`config.mk`:
```
export PLATFORM = ihp-sg13g2
export DESIGN_NAME = hazard_detection_unit
export DESIGN_NICKNAME = d
export VERILOG_FILES = /design/src/rtl/pipeline_pkg.sv /design/src/rtl/hazard_stall_counter.sv /design/src/rtl/hazard_detection_unit.sv
export SDC_FILE = /design/constraint.sdc
export NUM_CORES = 1
export LEC_CHECK = 0
export ABC_CLOCK_PERIOD_IN_PS = 1020
export BUFFER_PORTS_ARGS = -buffer_cell sg13g2_buf_2
export CORE_AREA = 30 30 93 96
export DETAILED_ROUTE_END_ITERATION = 6
export DIE_AREA = 0 0 123 126
export PLACE_DENSITY = 0.66
export SYNTH_ARGS = -nofsm -noshare
export SYNTH_HDL_FRONTEND = slang
export SYNTH_SLANG_ARGS = --single-unit
```
`constraint.sdc`:
```
create_clock -name clk -period 1.02 [get_ports clk]
set_input_delay 0.051 -clock clk [delete_from_list [all_inputs] [get_ports clk]]
set_output_delay 0.051 -clock clk [all_outputs]
set_load 0.02 [all_outputs]
```
`src/rtl/pipeline_pkg.sv`:
```
// Shared pipeline types: register width default, hazard FSM states,
// and hazard-cause codes also used by the forwarding debug path.
package pipeline_pkg;

  localparam int DEF_REG_ADDR_W = 5;

  typedef enum logic {
    RUN,
    BR_STALL2
  } hz_state_t;

  typedef enum logic [2:0] {
    HZ_NONE,
    HZ_LOAD_USE,
    HZ_BR_ALU,
    HZ_BR_LOAD,
    HZ_BR_LOAD_MEM,
    HZ_BR_HOLD
  } hz_cause_t;

endpackage

```
`src/rtl/hazard_stall_counter.sv`:
```
// Saturating stall-cycle counter; only present when
// HAZARD_STALL_CNT_EN is defined.
`ifdef HAZARD_STALL_CNT_EN
module hazard_stall_counter #(
  parameter int CNT_W = 32
) (
  input  logic             clk,
  input  logic             rst_n,
  input  logic             inc,
  output logic [CNT_W-1:0] count
);

  always_ff @(posedge clk or negedge rst_n) begin
    if (!rst_n) begin
      count <= '0;
    end else if (inc && (count != '1)) begin
      count <= count + CNT_W'(1);
    end
  end

endmodule
`endif

```
`src/rtl/hazard_detection_unit.sv`:
```
// ID-stage stall/flush controller for load-use and branch hazards.
// Optional stall counter built when HAZARD_STALL_CNT_EN is defined.
module hazard_detection_unit
  import pipeline_pkg::*;
#(
  parameter int REG_ADDR_W = DEF_REG_ADDR_W,
  parameter int CNT_W      = 32
) (
  input  logic                  clk,
  input  logic                  rst_n,
  input  logic [REG_ADDR_W-1:0] IF_ID_Rs,
  input  logic [REG_ADDR_W-1:0] IF_ID_Rt,
  input  logic                  IF_ID_UsesRt,
  input  logic                  IF_ID_Branch,
  input  logic                  branch_taken,
  input  logic [REG_ADDR_W-1:0] ID_EXE_Rd,
  input  logic                  ID_EXE_RegWrite,
  input  logic                  ID_EXE_MemRead,
  input  logic [REG_ADDR_W-1:0] EXE_MEM_Rd,
  input  logic                  EXE_MEM_MemRead,
  input  logic                  ext_stall,
  output logic                  PC_Write,
  output logic                  IF_ID_Write,
  output logic                  ID_EXE_Bubble,
  output logic                  IF_ID_Flush,
  output logic [CNT_W-1:0]      stall_count
);

  hz_state_t state, state_n;
  hz_cause_t cause;

  logic m_exe, m_mem;
  logic lu, br_alu, br_ld, br_mem;
  logic stall;

  assign m_exe = (ID_EXE_Rd != '0) &&
                 ((ID_EXE_Rd == IF_ID_Rs) ||
                  (IF_ID_UsesRt && (ID_EXE_Rd == IF_ID_Rt)));
  assign m_mem = (EXE_MEM_Rd != '0) &&
                 ((EXE_MEM_Rd == IF_ID_Rs) ||
                  (IF_ID_UsesRt && (EXE_MEM_Rd == IF_ID_Rt)));

  assign lu     = ID_EXE_MemRead && m_exe;
  assign br_alu = IF_ID_Branch && ID_EXE_RegWrite &&
                  !ID_EXE_MemRead && m_exe;
  assign br_ld  = IF_ID_Branch && ID_EXE_MemRead && m_exe;
  assign br_mem = IF_ID_Branch && EXE_MEM_MemRead && m_mem;

  // Branch-load wins so the FSM gets its second stall cycle.
  always_comb begin
    cause = HZ_NONE;
    if (state == BR_STALL2)  cause = HZ_BR_HOLD;
    else if (br_ld)          cause = HZ_BR_LOAD;
    else if (br_mem)         cause = HZ_BR_LOAD_MEM;
    else if (br_alu)         cause = HZ_BR_ALU;
    else if (lu)             cause = HZ_LOAD_USE;
  end

  assign stall = (cause != HZ_NONE);

  always_ff @(posedge clk or negedge rst_n) begin
    if (!rst_n) state <= RUN;
    else        state <= state_n;
  end

  always_comb begin
    state_n = state;
    if (!ext_stall) begin
      unique case (state)
        RUN: begin
          if (cause == HZ_BR_LOAD) state_n = BR_STALL2;
        end
        BR_STALL2: state_n = RUN;
        default:   state_n = RUN;
      endcase
    end
  end

  always_comb begin
    PC_Write      = 1'b1;
    IF_ID_Write   = 1'b1;
    ID_EXE_Bubble = 1'b0;
    IF_ID_Flush   = 1'b0;
    if (!rst_n) begin
      PC_Write      = 1'b0;
      IF_ID_Write   = 1'b0;
      ID_EXE_Bubble = 1'b1;
    end else if (ext_stall) begin
      PC_Write      = 1'b0;
      IF_ID_Write   = 1'b0;
    end else begin
      PC_Write      = !stall;
      IF_ID_Write   = !stall;
      ID_EXE_Bubble = stall;
      IF_ID_Flush   = IF_ID_Branch && branch_taken && !stall;
    end
  end

`ifdef HAZARD_STALL_CNT_EN
  hazard_stall_counter #(
    .CNT_W (CNT_W)
  ) u_cnt (
    .clk   (clk),
    .rst_n (rst_n),
    .inc   (stall && !ext_stall),
    .count (stall_count)
  );
`else
  assign stall_count = '0;
`endif

endmodule

```
* Word-level counts from Yosys, hierarchy flattened
Cells that the tools add are included.
** Operators by class
- Bitwise gates (word level) :: 1
- Multipliers :: 0
- Reduce and logical (&&, ||, !) cells :: 21
- Div/mod/pow operators :: 0
- Magnitude comparators :: 0
- Equality and inequality tests :: 5
- $add $sub $neg :: 0
- Muxes and demuxes :: 13
- Shifts and indexed selects :: 0
** Operators with widths (number)
- $eq A5 B5 Y1 :: 4
- $logic_and A1 B1 Y1 :: 14
- $reduce_bool A5 Y1 :: 2
- $mux W3 :: 3
- $mux W1 :: 8
- $eq A3 B2 Y1 const B :: 1
- $reduce_bool A3 Y1 :: 1
- $logic_not A1 Y1 :: 2
- $logic_or A1 B1 Y1 :: 2
- $mux W2 :: 1
- $pmux W1 S2 :: 1
- $not A1 Y1 :: 1
** Storage, ports and cells
- Bits in read-only memories :: 0
- Latch bits :: 0
- Output and inout bits :: 36
- Bits in writable memories :: 0
- Word-level logic and storage cells :: 41
- Memories kept :: 0
- Register bits after elaboration :: 1

* Longest topological paths before layout
Gate-level depths: netlist (run 1).
- Word-level depth :: 15
- Gate-level depth with buffers :: 6
- Mapped depth without buffers :: 5

* Least setup slack after synthesis (run 1)
Ideal clock, no wire load.
- Kind :: in2out
- Start :: input ID_EXE_Rd[0]
- End :: output PC_Write
- Cell stages on the path :: 6
- Arrival time :: 950 ps
- Path buffers :: 1
- Slack :: 19 ps
- Cells stage by stage :: nor4_2 -> a221oi_1 -> a22oi_1 -> nor2_2 -> nor3_1 -> buf_1
** On the way
- Word-level cells in the longest chain between the ends :: 14
- Elaborated cells on any way between the ends :: 18
** RTL lines
- start: declaration :: line hazard_detection_unit.sv:16 : input logic [REG_ADDR_W-1:0] ID_EXE_Rd,
- $eq A5 B5 Y1 :: line hazard_detection_unit.sv:38 : (IF_ID_UsesRt && (ID_EXE_Rd == IF_ID_Rt)));
- $logic_and A1 B1 Y1 :: line hazard_detection_unit.sv:38
- $logic_or A1 B1 Y1 :: line hazard_detection_unit.sv:37 : ((ID_EXE_Rd == IF_ID_Rs) ||
- $logic_and A1 B1 Y1 * :: line hazard_detection_unit.sv:36 : assign m_exe = (ID_EXE_Rd != '0) &&
- $logic_and A1 B1 Y1 :: line hazard_detection_unit.sv:43 : assign lu = ID_EXE_MemRead && m_exe;
- $mux W1 :: line hazard_detection_unit.sv:56 : else if (lu) cause = HZ_LOAD_USE;
- $mux W2 :: line hazard_detection_unit.sv:55 : else if (br_alu) cause = HZ_BR_ALU;
- $mux W3 :: line hazard_detection_unit.sv:54 : else if (br_mem) cause = HZ_BR_LOAD_MEM;
- $mux W3 * :: line hazard_detection_unit.sv:53 : else if (br_ld) cause = HZ_BR_LOAD;
- $mux W3 * :: line hazard_detection_unit.sv:52 : if (state == BR_STALL2) cause = HZ_BR_HOLD;
- $reduce_bool A3 Y1 * :: line hazard_detection_unit.sv:59 : assign stall = (cause != HZ_NONE);
- $logic_not A1 Y1 *
- $mux W1 * (2 in series)
- end: declaration :: line hazard_detection_unit.sv:22 : output logic PC_Write,
Every way passes the cells marked *; elsewhere a longest branch is shown, timed or not.

* Worst setup path after layout (run 1)
- Start :: input ID_EXE_Rd[0]
- End :: output IF_ID_Write
** On the way
- Word-level cells in the longest chain between the ends :: 14
- Elaborated cells on any way between the ends :: 18
** RTL lines
- $eq A5 B5 Y1 :: line hazard_detection_unit.sv:38
- $logic_and A1 B1 Y1 :: line hazard_detection_unit.sv:38
- $logic_or A1 B1 Y1 :: line hazard_detection_unit.sv:37
- $logic_and A1 B1 Y1 * :: line hazard_detection_unit.sv:36
- $logic_and A1 B1 Y1 :: line hazard_detection_unit.sv:43
- $mux W1 :: line hazard_detection_unit.sv:56
- $mux W2 :: line hazard_detection_unit.sv:55
- $mux W3 :: line hazard_detection_unit.sv:54
- $mux W3 * :: line hazard_detection_unit.sv:53
- $mux W3 * :: line hazard_detection_unit.sv:52
- $reduce_bool A3 Y1 * :: line hazard_detection_unit.sv:59
- $logic_not A1 Y1 * :: line hazard_detection_unit.sv:93 : IF_ID_Write = !stall;
- $mux W1 * :: line hazard_detection_unit.sv:88 : end else if (ext_stall) begin
- $mux W1 * :: line hazard_detection_unit.sv:84 : if (!rst_n) begin
- end: declaration :: line hazard_detection_unit.sv:23 : output logic IF_ID_Write,
Marks and branches as above.

==> flow_summary_export.csv, run 1 <==
group,metric,value,unit
detailed_routing,routedWlPerCell,30.2,um
timing,period_share,93.0,%
yosys,muxShareOfSynthArea,0,%
timing,maxSlewHeadroom,93.1,%
yosys,netlist_area,922,sq um
timing,drv_fanout,0,
global_route,grt_start_max_net_pins,6,
pwr,p_seq,54.6,uW
timing,worst_pin_slew,0.172,ns
detailed_routing,wirelength,3650,um
timing,fmax,1050,MHz
worst_hold_path,min_path_type,"in2async",
timing,rsz0062_at_grt,"true",
finish,finalInstanceArea,0.00123,sq mm
finish,fin_nets,152,
place,place_congestion,0.567,
finish,layout-drive-gt1-share,31.4,%
detailed_routing,first_pass_iters,5,
pwr,p_comb,196,uW
pwr,internal-power,127,uW
global_route,overflow,0,
yosys,yosys.area.top_type,"xor2_1",
timing,hold_ws,0.234,ns
worst_setup_path,cp_data_arrival_time,0.90,ns
detailed_routing,num_vias,533,
yosys,synth.area.top_cells,"xor2_1 28%, buf_1 26%, dfrbpq_1 5.3%, nand2_1 3.9%, nor3_1 3.9%",
yosys,avgSynthCellArea,10.2,sq um
pwr,p_total,251,uW
yosys,synth_comb_area_leader,"XOR/XNOR gates",
timing,post-route-min-period,0.949,ns
timing,hold_viol_final,0,
status,status,"finished clean",
place,placed_area,0.00120,sq mm
global_route,grt_pass1_vias,614,
yosys,synth_compound_area_share,12.2,%
detailed_routing,antenna_left,0,
pwr,ir_drop,0.847,mV
die,start_util,23.0,%
pwr,switching_power,123,uW
die,dieArea,0.0155,sq mm
yosys,synthesis.instances,90,
detailed_routing,drc,0,
clock_network,postCtsHoldBufs,0,
clock_network,clock_latency,0,ns
yosys,synth_xor_area_share,28.3,%
timing,drv_slew,0,
yosys,yosys_warnings,1,
worst_setup_path,start_kind,"input port",
place,preCtsSetupSlack,0.00830,ns
die,die_x,123,um
timing,setup_ws,0.0713,ns
worst_setup_path,end_kind,"primary output",
die,ios,65,
pwr,swShare,49.2,%
timing,setup_viol,0,
yosys,yosysMostFrequentCell,"buf_1",
detailed_routing,dr.first_iter.drc_count,28,
pwr,power_leakage,0.174,uW
die,die_h,126,um
timing,clock_skew,0,ns
flow_run,max_cap_viol_count,0,
die,taps,0,
clock_network,clkTransAtPathRegs,0,ns
worst_setup_path,worst-setup-path-type,"in2out",
worst_setup_path,cp.required,0.97,ns
global_route,grt.metal2_usage,6.78,%
pwr,p_per_area,204,mW/mm^2
global_route,grt_pass1_wl,4920,um
finish,reg.largest.list,"state (1)",
global_route,use_metal4,0,%
global_route,gr-usage-metal3,5.29,%
yosys,synth_ff_type,"dfrbpq_1",
finish,syn_to_final_growth,33.5,%
place,port_buffers,32,
detailed_routing,vias_per_cell,4.40,
pwr,power_frac_comb,78.2,%
finish,largest_reg_flops,1,
global_route,grt.total_usage,2.98,%
die,core_area,0.00401,sq mm
finish,antenna_cells,0,
finish,regMostFlops,"state",
pwr,top_power_group,"combinational logic",
die,std_cell_rows,17,
yosys,synth_simple_gate_area_share,26.2,%
yosys,yosys_register_bits,1,
yosys,netlist.area_leader.share,28.3,%
yosys,ys_seq_area_share,5.32,%
worst_setup_path,cp_max_fo,4,
global_route,busiest_layer,"Metal2",
pwr,pwr-share-seq,21.8,%
yosys,synth.distinct_cells,23,
global_route,antenna_found_initial,0,
yosys,synth_common_cells,"33 x buf_1, 18 x xor2_1, 5 x nand2_1, 4 x nor3_1",
cells by family after synthesis:
| family | count (synthesis) |
|---|---|
| buffers and inverters | 35 |
| xor gates and xnor gates | 18 |
| DFF | 1 |
| AOI/OAI and AO/OA | 10 |
| and+or+nand+nor | 25 |
| other | 1 |
path summary, 6_finish.rpt:
check | from | endpoint | slack [ns] | cells after the start
worst max-delay path | ID_EXE_Rd[0] | IF_ID_Write | 0.07 | 7
worst min register to register | state | state | 0.30 | 2
min in group clk | ID_EXE_MemRead | state | 0.25 | 3
worst max register to register | state | state | 0.51 | 2
max in group asynchronous | rst_n | state | 0.77 | 1
worst min-delay path | rst_n | state | 0.23 | 1
through the flow:
step | utilization (%) | std cells | TNS (ns)
detailed placement | 29.9 | 120 | 0
global placement | 29.9 | 120 | 0
global route | 30.7 | 121 | -0.0181
floorplan | - | 121 | 0
finish | 30.7 | 121 | 0
CTS | 29.9 | 120 | 0
layout make-up:
class	count	area, sq um
fillers	296	2780
tie cells	32	232
inverters	2	10.9
flip-flops and latches	1	49.0
multi-input cells	53	640
repair buffers	33	298
critical path: stages:
cell and delay [ns]:
buf_2 0.08, nor4_2 0.16, a221oi_1 0.11, a22oi_1 0.17, nor2_2 0.09, nor3_2 0.11
buf_2 0.13
routing by layer:
layer	vias to the layer above	share of wire (%)	wire length (um)
Metal4	0	0.41	15
Metal2	231	52	1920
Metal3	4	47	1720
Metal5	-	0	0
Metal1	298	-	-
power groups by stage:
stage | sequential [uW] | combinational (uW) | clock, uW
3_3_place_gp | 54.6 | 178 | 0
2_1_floorplan | 54.5 | 135 | 0
4_1_cts | 54.6 | 182 | 0
3_5_place_dp | 54.6 | 181 | 0
5_1_grt | 54.6 | 216 | 0
layout by cell type (no fill, tap or decap), drive strengths merged:
cell and instances:
nand3 1, nor2 3, inv 2, nor4 4, dfrbpq 1, a221oi 2
nand3b 1, a21oi 1, nand2b 1, buf 33, nand2 5, nor3 4
xor2 18, nand4 1, o21ai 3, a22oi 2, nor2b 3, tielo 32
or2 2, a21o 2
repair_timing:
item | CTS | global route
setup buffers | 0 | 1
endpoints found under the hold margin | 0 | 0
resized for setup | 0 | 3
endpoints found under the setup margin | 0 | 4
Power figures use the tool's default switching activity.
==> run 2, diff against run 1 <==
==> constraint.sdc (replaced) <==
create_clock -name clk -period 1.02 [get_ports clk]
set_input_delay 0.051 -clock clk [delete_from_list [all_inputs] [get_ports clk]]
set_output_delay 0.051 -clock clk [all_outputs]
set_load 0.05 [all_outputs]
==> flow_summary_export.csv, run 2 (same netlist as run 1, synthesis figures left out) <==
group,metric,value,unit
finish,largest_reg_flops,1,
worst_setup_path,worst-setup-path-type,"in2out",
die,die_x,123,um
detailed_routing,metal3_length,2030,um
timing,worst_pin_slew,0.161,ns
timing,setup_viol,0,
finish,regMostFlops,"state",
worst_setup_path,end_kind,"primary output",
pwr,pwr-share-seq,15.6,%
die,std_cell_rows,17,
detailed_routing,num_vias,513,
timing,period_share,95.2,%
pwr,p_per_area,263,mW/mm^2
clock_network,cts_setup_buffers,0,
pwr,swShare,57.3,%
timing,setup_ws,0.0494,ns
timing,clock_skew,0,ns
detailed_routing,wirelength_metal2,1740,um
pwr,power_leakage,0.170,uW
finish,fin_nets,151,
finish,syn_to_final_growth,43.9,%
status,status,"finished clean",
global_route,overflow,0,
pwr,ir_drop,1.10,mV
pwr,top_power_group,"combinational logic",
global_route,antenna_found_initial,0,
place,preCtsSetupSlack,0.0196,ns
worst_setup_path,cp_max_fo,3,
detailed_routing,dr_wl_metal4,10,um
finish,layout-drive-gt1-share,30.8,%
timing,fmax,1030,MHz
finish,final_cell_mix,"32 x tielo, 25 x buf_2, 18 x xor2_1",
detailed_routing,vias_per_cell,4.28,
detailed_routing,first_pass_iters,4,
timing,maxSlewHeadroom,93.6,%
global_route,grt_pass1_wl,4950,um
worst_setup_path,cp.required,0.97,ns
pwr,internal-power,149,uW
detailed_routing,dr.first_iter.drc_count,15,
place,dp_hpwl,3630,um
worst_setup_path,regToRegStartpoint,"state",
die,core_area,0.00401,sq mm
place,place_congestion,0.582,
finish,final_common_cell,"tielo",
timing,rsz0062_at_grt,"true",
die,die_h,126,um
pwr,switching_power,200,uW
detailed_routing,drc,0,
worst_hold_path,min_path_type,"in2async",
finish,reg.largest.list,"state (1)",
detailed_routing,routedWlPerCell,31.5,um
die,start_util,23.0,%
global_route,grt_start_max_net_pins,6,
pwr,p_total,349,uW
detailed_routing,wirelength,3780,um
timing,drv_slew,0,
global_route,grt.total_usage,3.05,%
finish,antenna_cells,0,
place,port_buffers,32,
clock_network,clock_latency,0,ns
die,taps,0,
finish,finish.utilization,33.1,%
pwr,p_seq,54.6,uW
worst_setup_path,regToRegSetupSlack,0.48,ns
worst_setup_path,start_kind,"input port",
worst_setup_path,r2r_cells,2,
worst_setup_path,reg2reg_to,"state",
clock_network,clkTransAtPathRegs,0,ns
timing,drv_fanout,0,
timing,post-route-min-period,0.971,ns
pwr,power_frac_comb,84.3,%
timing,hold_viol_final,0,
global_route,grt_pass1_vias,594,
flow_run,max_cap_viol_count,0,
detailed_routing,antenna_left,0,
clock_network,postCtsHoldBufs,0,
clock_network,cts_resized,0,
die,ios,65,
worst_setup_path,cp_data_arrival_time,0.92,ns
pwr,p_comb,294,uW
die,dieArea,0.0155,sq mm
-- run 2: cell count changes in the layout (fill, tap and decap cells not counted), sizes merged --
cell and delta:
buf -1
-- run 2: area by class of cell --
type	count	area, sq um
Tie cell	32	232
Multi-Input combinational cell	53	630
Inverter	2	10.9
Timing Repair Buffer	32	405
Fill cell	298	2680
Sequential cell	1	49.0
-- run 2: critical path: stages --
cell and delay [ns]:
buf_16 0.06, nor4_2 0.16, a221oi_1 0.12, a22oi_1 0.15, nor2_2 0.09, nor3_2 0.16, buf_8 0.13
-- run 2: power by group through the flow --
stage	Combinational [uW]	Clock, uW	Sequential [uW]
floorplan	218	0	54.5
global placement	257	0	54.6
detailed placement	261	0	54.6
CTS	262	0	54.6
global route	314	0	54.6
-- run 2: worst max path at each step --
stage	from	to	slack, ns	cells after the start
floorplan	ID_EXE_Rd[0]	PC_Write	-0.04	6
global placement	ID_EXE_Rd[0]	IF_ID_Write	0.05	7
detailed placement	ID_EXE_Rd[0]	IF_ID_Write	0.02	7
CTS	ID_EXE_Rd[0]	IF_ID_Write	0.02	7
global route	ID_EXE_Rd[1]	IF_ID_Write	-0.04	7
finish	ID_EXE_Rd[1]	IF_ID_Write	0.05	7
-- run 2: routing by layer --
layer   vias up  GRT usage (%)  part of all wire, %
Metal5        -              0                    0
Metal1      297              -                    -
Metal2      212           6.36                   46
Metal3        4           5.85                   54
Metal4        0              0                 0.26
-- run 2: metrics by stage --
step	std cells	cell area, sq um	hold WS, ns	setup TNS [ns]
after floorplan	121	1170	0.148	-0.0739
after global placement	120	1200	0.235	0
after detailed placement	120	1200	0.236	0
after CTS	120	1200	0.237	0
after global routing	120	1330	0.243	-0.0875
final	120	1330	0.239	0
==> run 3, diff against run 2 <==
==> constraint.sdc (replaced) <==
create_clock -name clk -period 1.02 [get_ports clk]
set_input_delay 0.204 -clock clk [delete_from_list [all_inputs] [get_ports clk]]
set_output_delay 0.204 -clock clk [all_outputs]
set_load 0.05 [all_outputs]
==> flow_summary_export.csv, run 3 (same netlist as run 1, synthesis figures left out) <==
group,metric,value,unit
flow_run,max_cap_viol_count,0,
pwr,swShare,54.1,%
timing,setup_viol,4,
worst_hold_path,min_path_type,"reg2reg",
pwr,p_seq,54.6,uW
pwr,p_comb,321,uW
pwr,internal-power,172,uW
die,dieArea,0.0155,sq mm
global_route,grt_start_max_net_pins,6,
timing,fmax,758,MHz
die,start_util,23.0,%
place,place_congestion,0.595,
finish,largest_reg_flops,1,
global_route,grt_pass1_vias,640,
timing,hold_viol_final,0,
worst_setup_path,crit_top_cell,"buf_8",
finish,regMostFlops,"state",
worst_setup_path,end_kind,"primary output",
finish,reg.largest.list,"state (1)",
worst_setup_path,cp_cell_sequence,"buf_8 > nor4_2 > a221oi_1 > a22oi_1 > nor2_2 > buf_1 > a21o_1 > buf_8",
finish,regArea,49.0,sq um
timing,post-route-min-period,1.32,ns
finish,final_common_cell,"tielo",
worst_setup_path,setup.worst_path.start,"ID_EXE_Rd[2]",
timing,setup_ws,-0.299,ns
finish,syn_to_final_growth,63.8,%
pwr,ir_drop,1.30,mV
die,die_x,123,um
global_route,overflow,0,
detailed_routing,routedWlPerCell,29.8,um
pwr,power_leakage,0.164,uW
die,taps,0,
place,port_buffers,32,
die,core_area,0.00401,sq mm
finish,multi_input_area,630,sq um
pwr,power_frac_comb,85.4,%
detailed_routing,vias_per_cell,4.23,
pwr,p_total,376,uW
pwr,pwr-share-seq,14.5,%
place,dp_cells,128,
finish,fillCellCount,278,
timing,maxSlewHeadroom,92.6,%
die,die_h,126,um
clock_network,postCtsHoldBufs,0,
clock_network,clkTransAtPathRegs,0,ns
worst_setup_path,start_kind,"input port",
timing,drv_fanout,0,
timing,finalSetupTns,-1.19,ns
pwr,switching_power,203,uW
detailed_routing,wirelength,3900,um
die,ios,65,
worst_hold_path,worstHoldStart,"state",
worst_setup_path,cpPeakStageDelay,0.18,ns
timing,drv_slew,0,
finish,antenna_cells,0,
detailed_routing,metal3_length,1980,um
timing,rsz0062_at_grt,"true",
finish,final_cell_mix,"32 x tielo, 20 x buf_2, 18 x xor2_1",
worst_setup_path,regToRegStartpoint,"state",
finish,finalNonFillerCells,131,
detailed_routing,num_vias,554,
worst_setup_path,cp.required,0.82,ns
detailed_routing,first_pass_iters,4,
clock_network,clock_latency,0,ns
worst_setup_path,cp_max_fo,3,
detailed_routing,wirelength_metal2,1900,um
timing,hold_ws,0.297,ns
worst_setup_path,worst-setup-path-type,"in2out",
global_route,grt_pass1_wl,5230,um
finish,fin_nets,162,
die,std_cell_rows,17,
place,dp_hpwl,3610,um
timing,period_share,129,%
finish,layout-drive-gt1-share,28.2,%
timing,worst_pin_slew,0.186,ns
timing,clock_skew,0,ns
detailed_routing,dr_wl_metal4,27,um
detailed_routing,antenna_left,0,
pwr,top_power_group,"combinational logic",
global_route,grt.total_usage,3.18,%
detailed_routing,dr.first_iter.drc_count,16,
detailed_routing,drc,0,
global_route,antenna_found_initial,0,
worst_setup_path,cp_slowest_cell,"nor4_2",
pwr,p_per_area,249,mW/mm^2
worst_setup_path,cp_data_arrival_time,1.11,ns
status,status,"finished, violations left",
status,failed_checks,"setup timing",
-- run 3: per-stage QoR --
step,setup slack [ns],util (%),instance area (sq um)
final,-0.299,37.6,1510
after CTS,-0.278,37.5,1500
after floorplan,-0.345,-,1170
after global placement,-0.240,31.5,1260
after detailed placement,-0.289,31.5,1260
after global routing,-0.362,37.6,1510
-- run 3: worst paths after layout --
check / end / slack, ns / cells past startpoint
setup / recovery: ID_EXE_Bubble / -0.30 / 8
hold / removal: state / 0.30 / 2
setup reg to reg: state / 0.51 / 2
hold reg to reg: state / 0.30 / 2
max in group asynchronous: state / 0.61 / 1
min in group asynchronous: state / 0.39 / 1
-- run 3: power groups by stage --
stage,combinational (uW),clock [uW],sequential (uW)
after floorplan,218,0,54.5
after global placement,263,0,54.6
after detailed placement,266,0,54.6
after CTS,311,0,54.6
after global routing,340,0,54.6
-- run 3: critical path: cells and delay by family --
kind | cells | cell delay, ns
AOI/OAI and AO/OA | 3 | 0.41
buffers and inverters | 3 | 0.23
and+or+nand+nor | 2 | 0.27
-- run 3: per-layer routing --
metal   share of wire (%)  GRT usage (%)  vias up
Metal5                  0              0        -
Metal4               0.69              0        0
Metal3                 51           5.79        8
Metal2                 49           7.05      228
Metal1                  -              -      318
-- run 3: cell type report --
type / instances / area share (%)
sequential: 1 / 3.25
multi-input combinational: 53 / 41.7
tie: 32 / 15.4
timing repair buffer: 43 / 38.9
inverter: 2 / 0.721
-- run 3: timing repair --
item                                    CTS  global route
endpoints found under the setup margin    4             5
pin swaps                                12             2
gates resized for setup                  19             0
setup buffers                             2             1
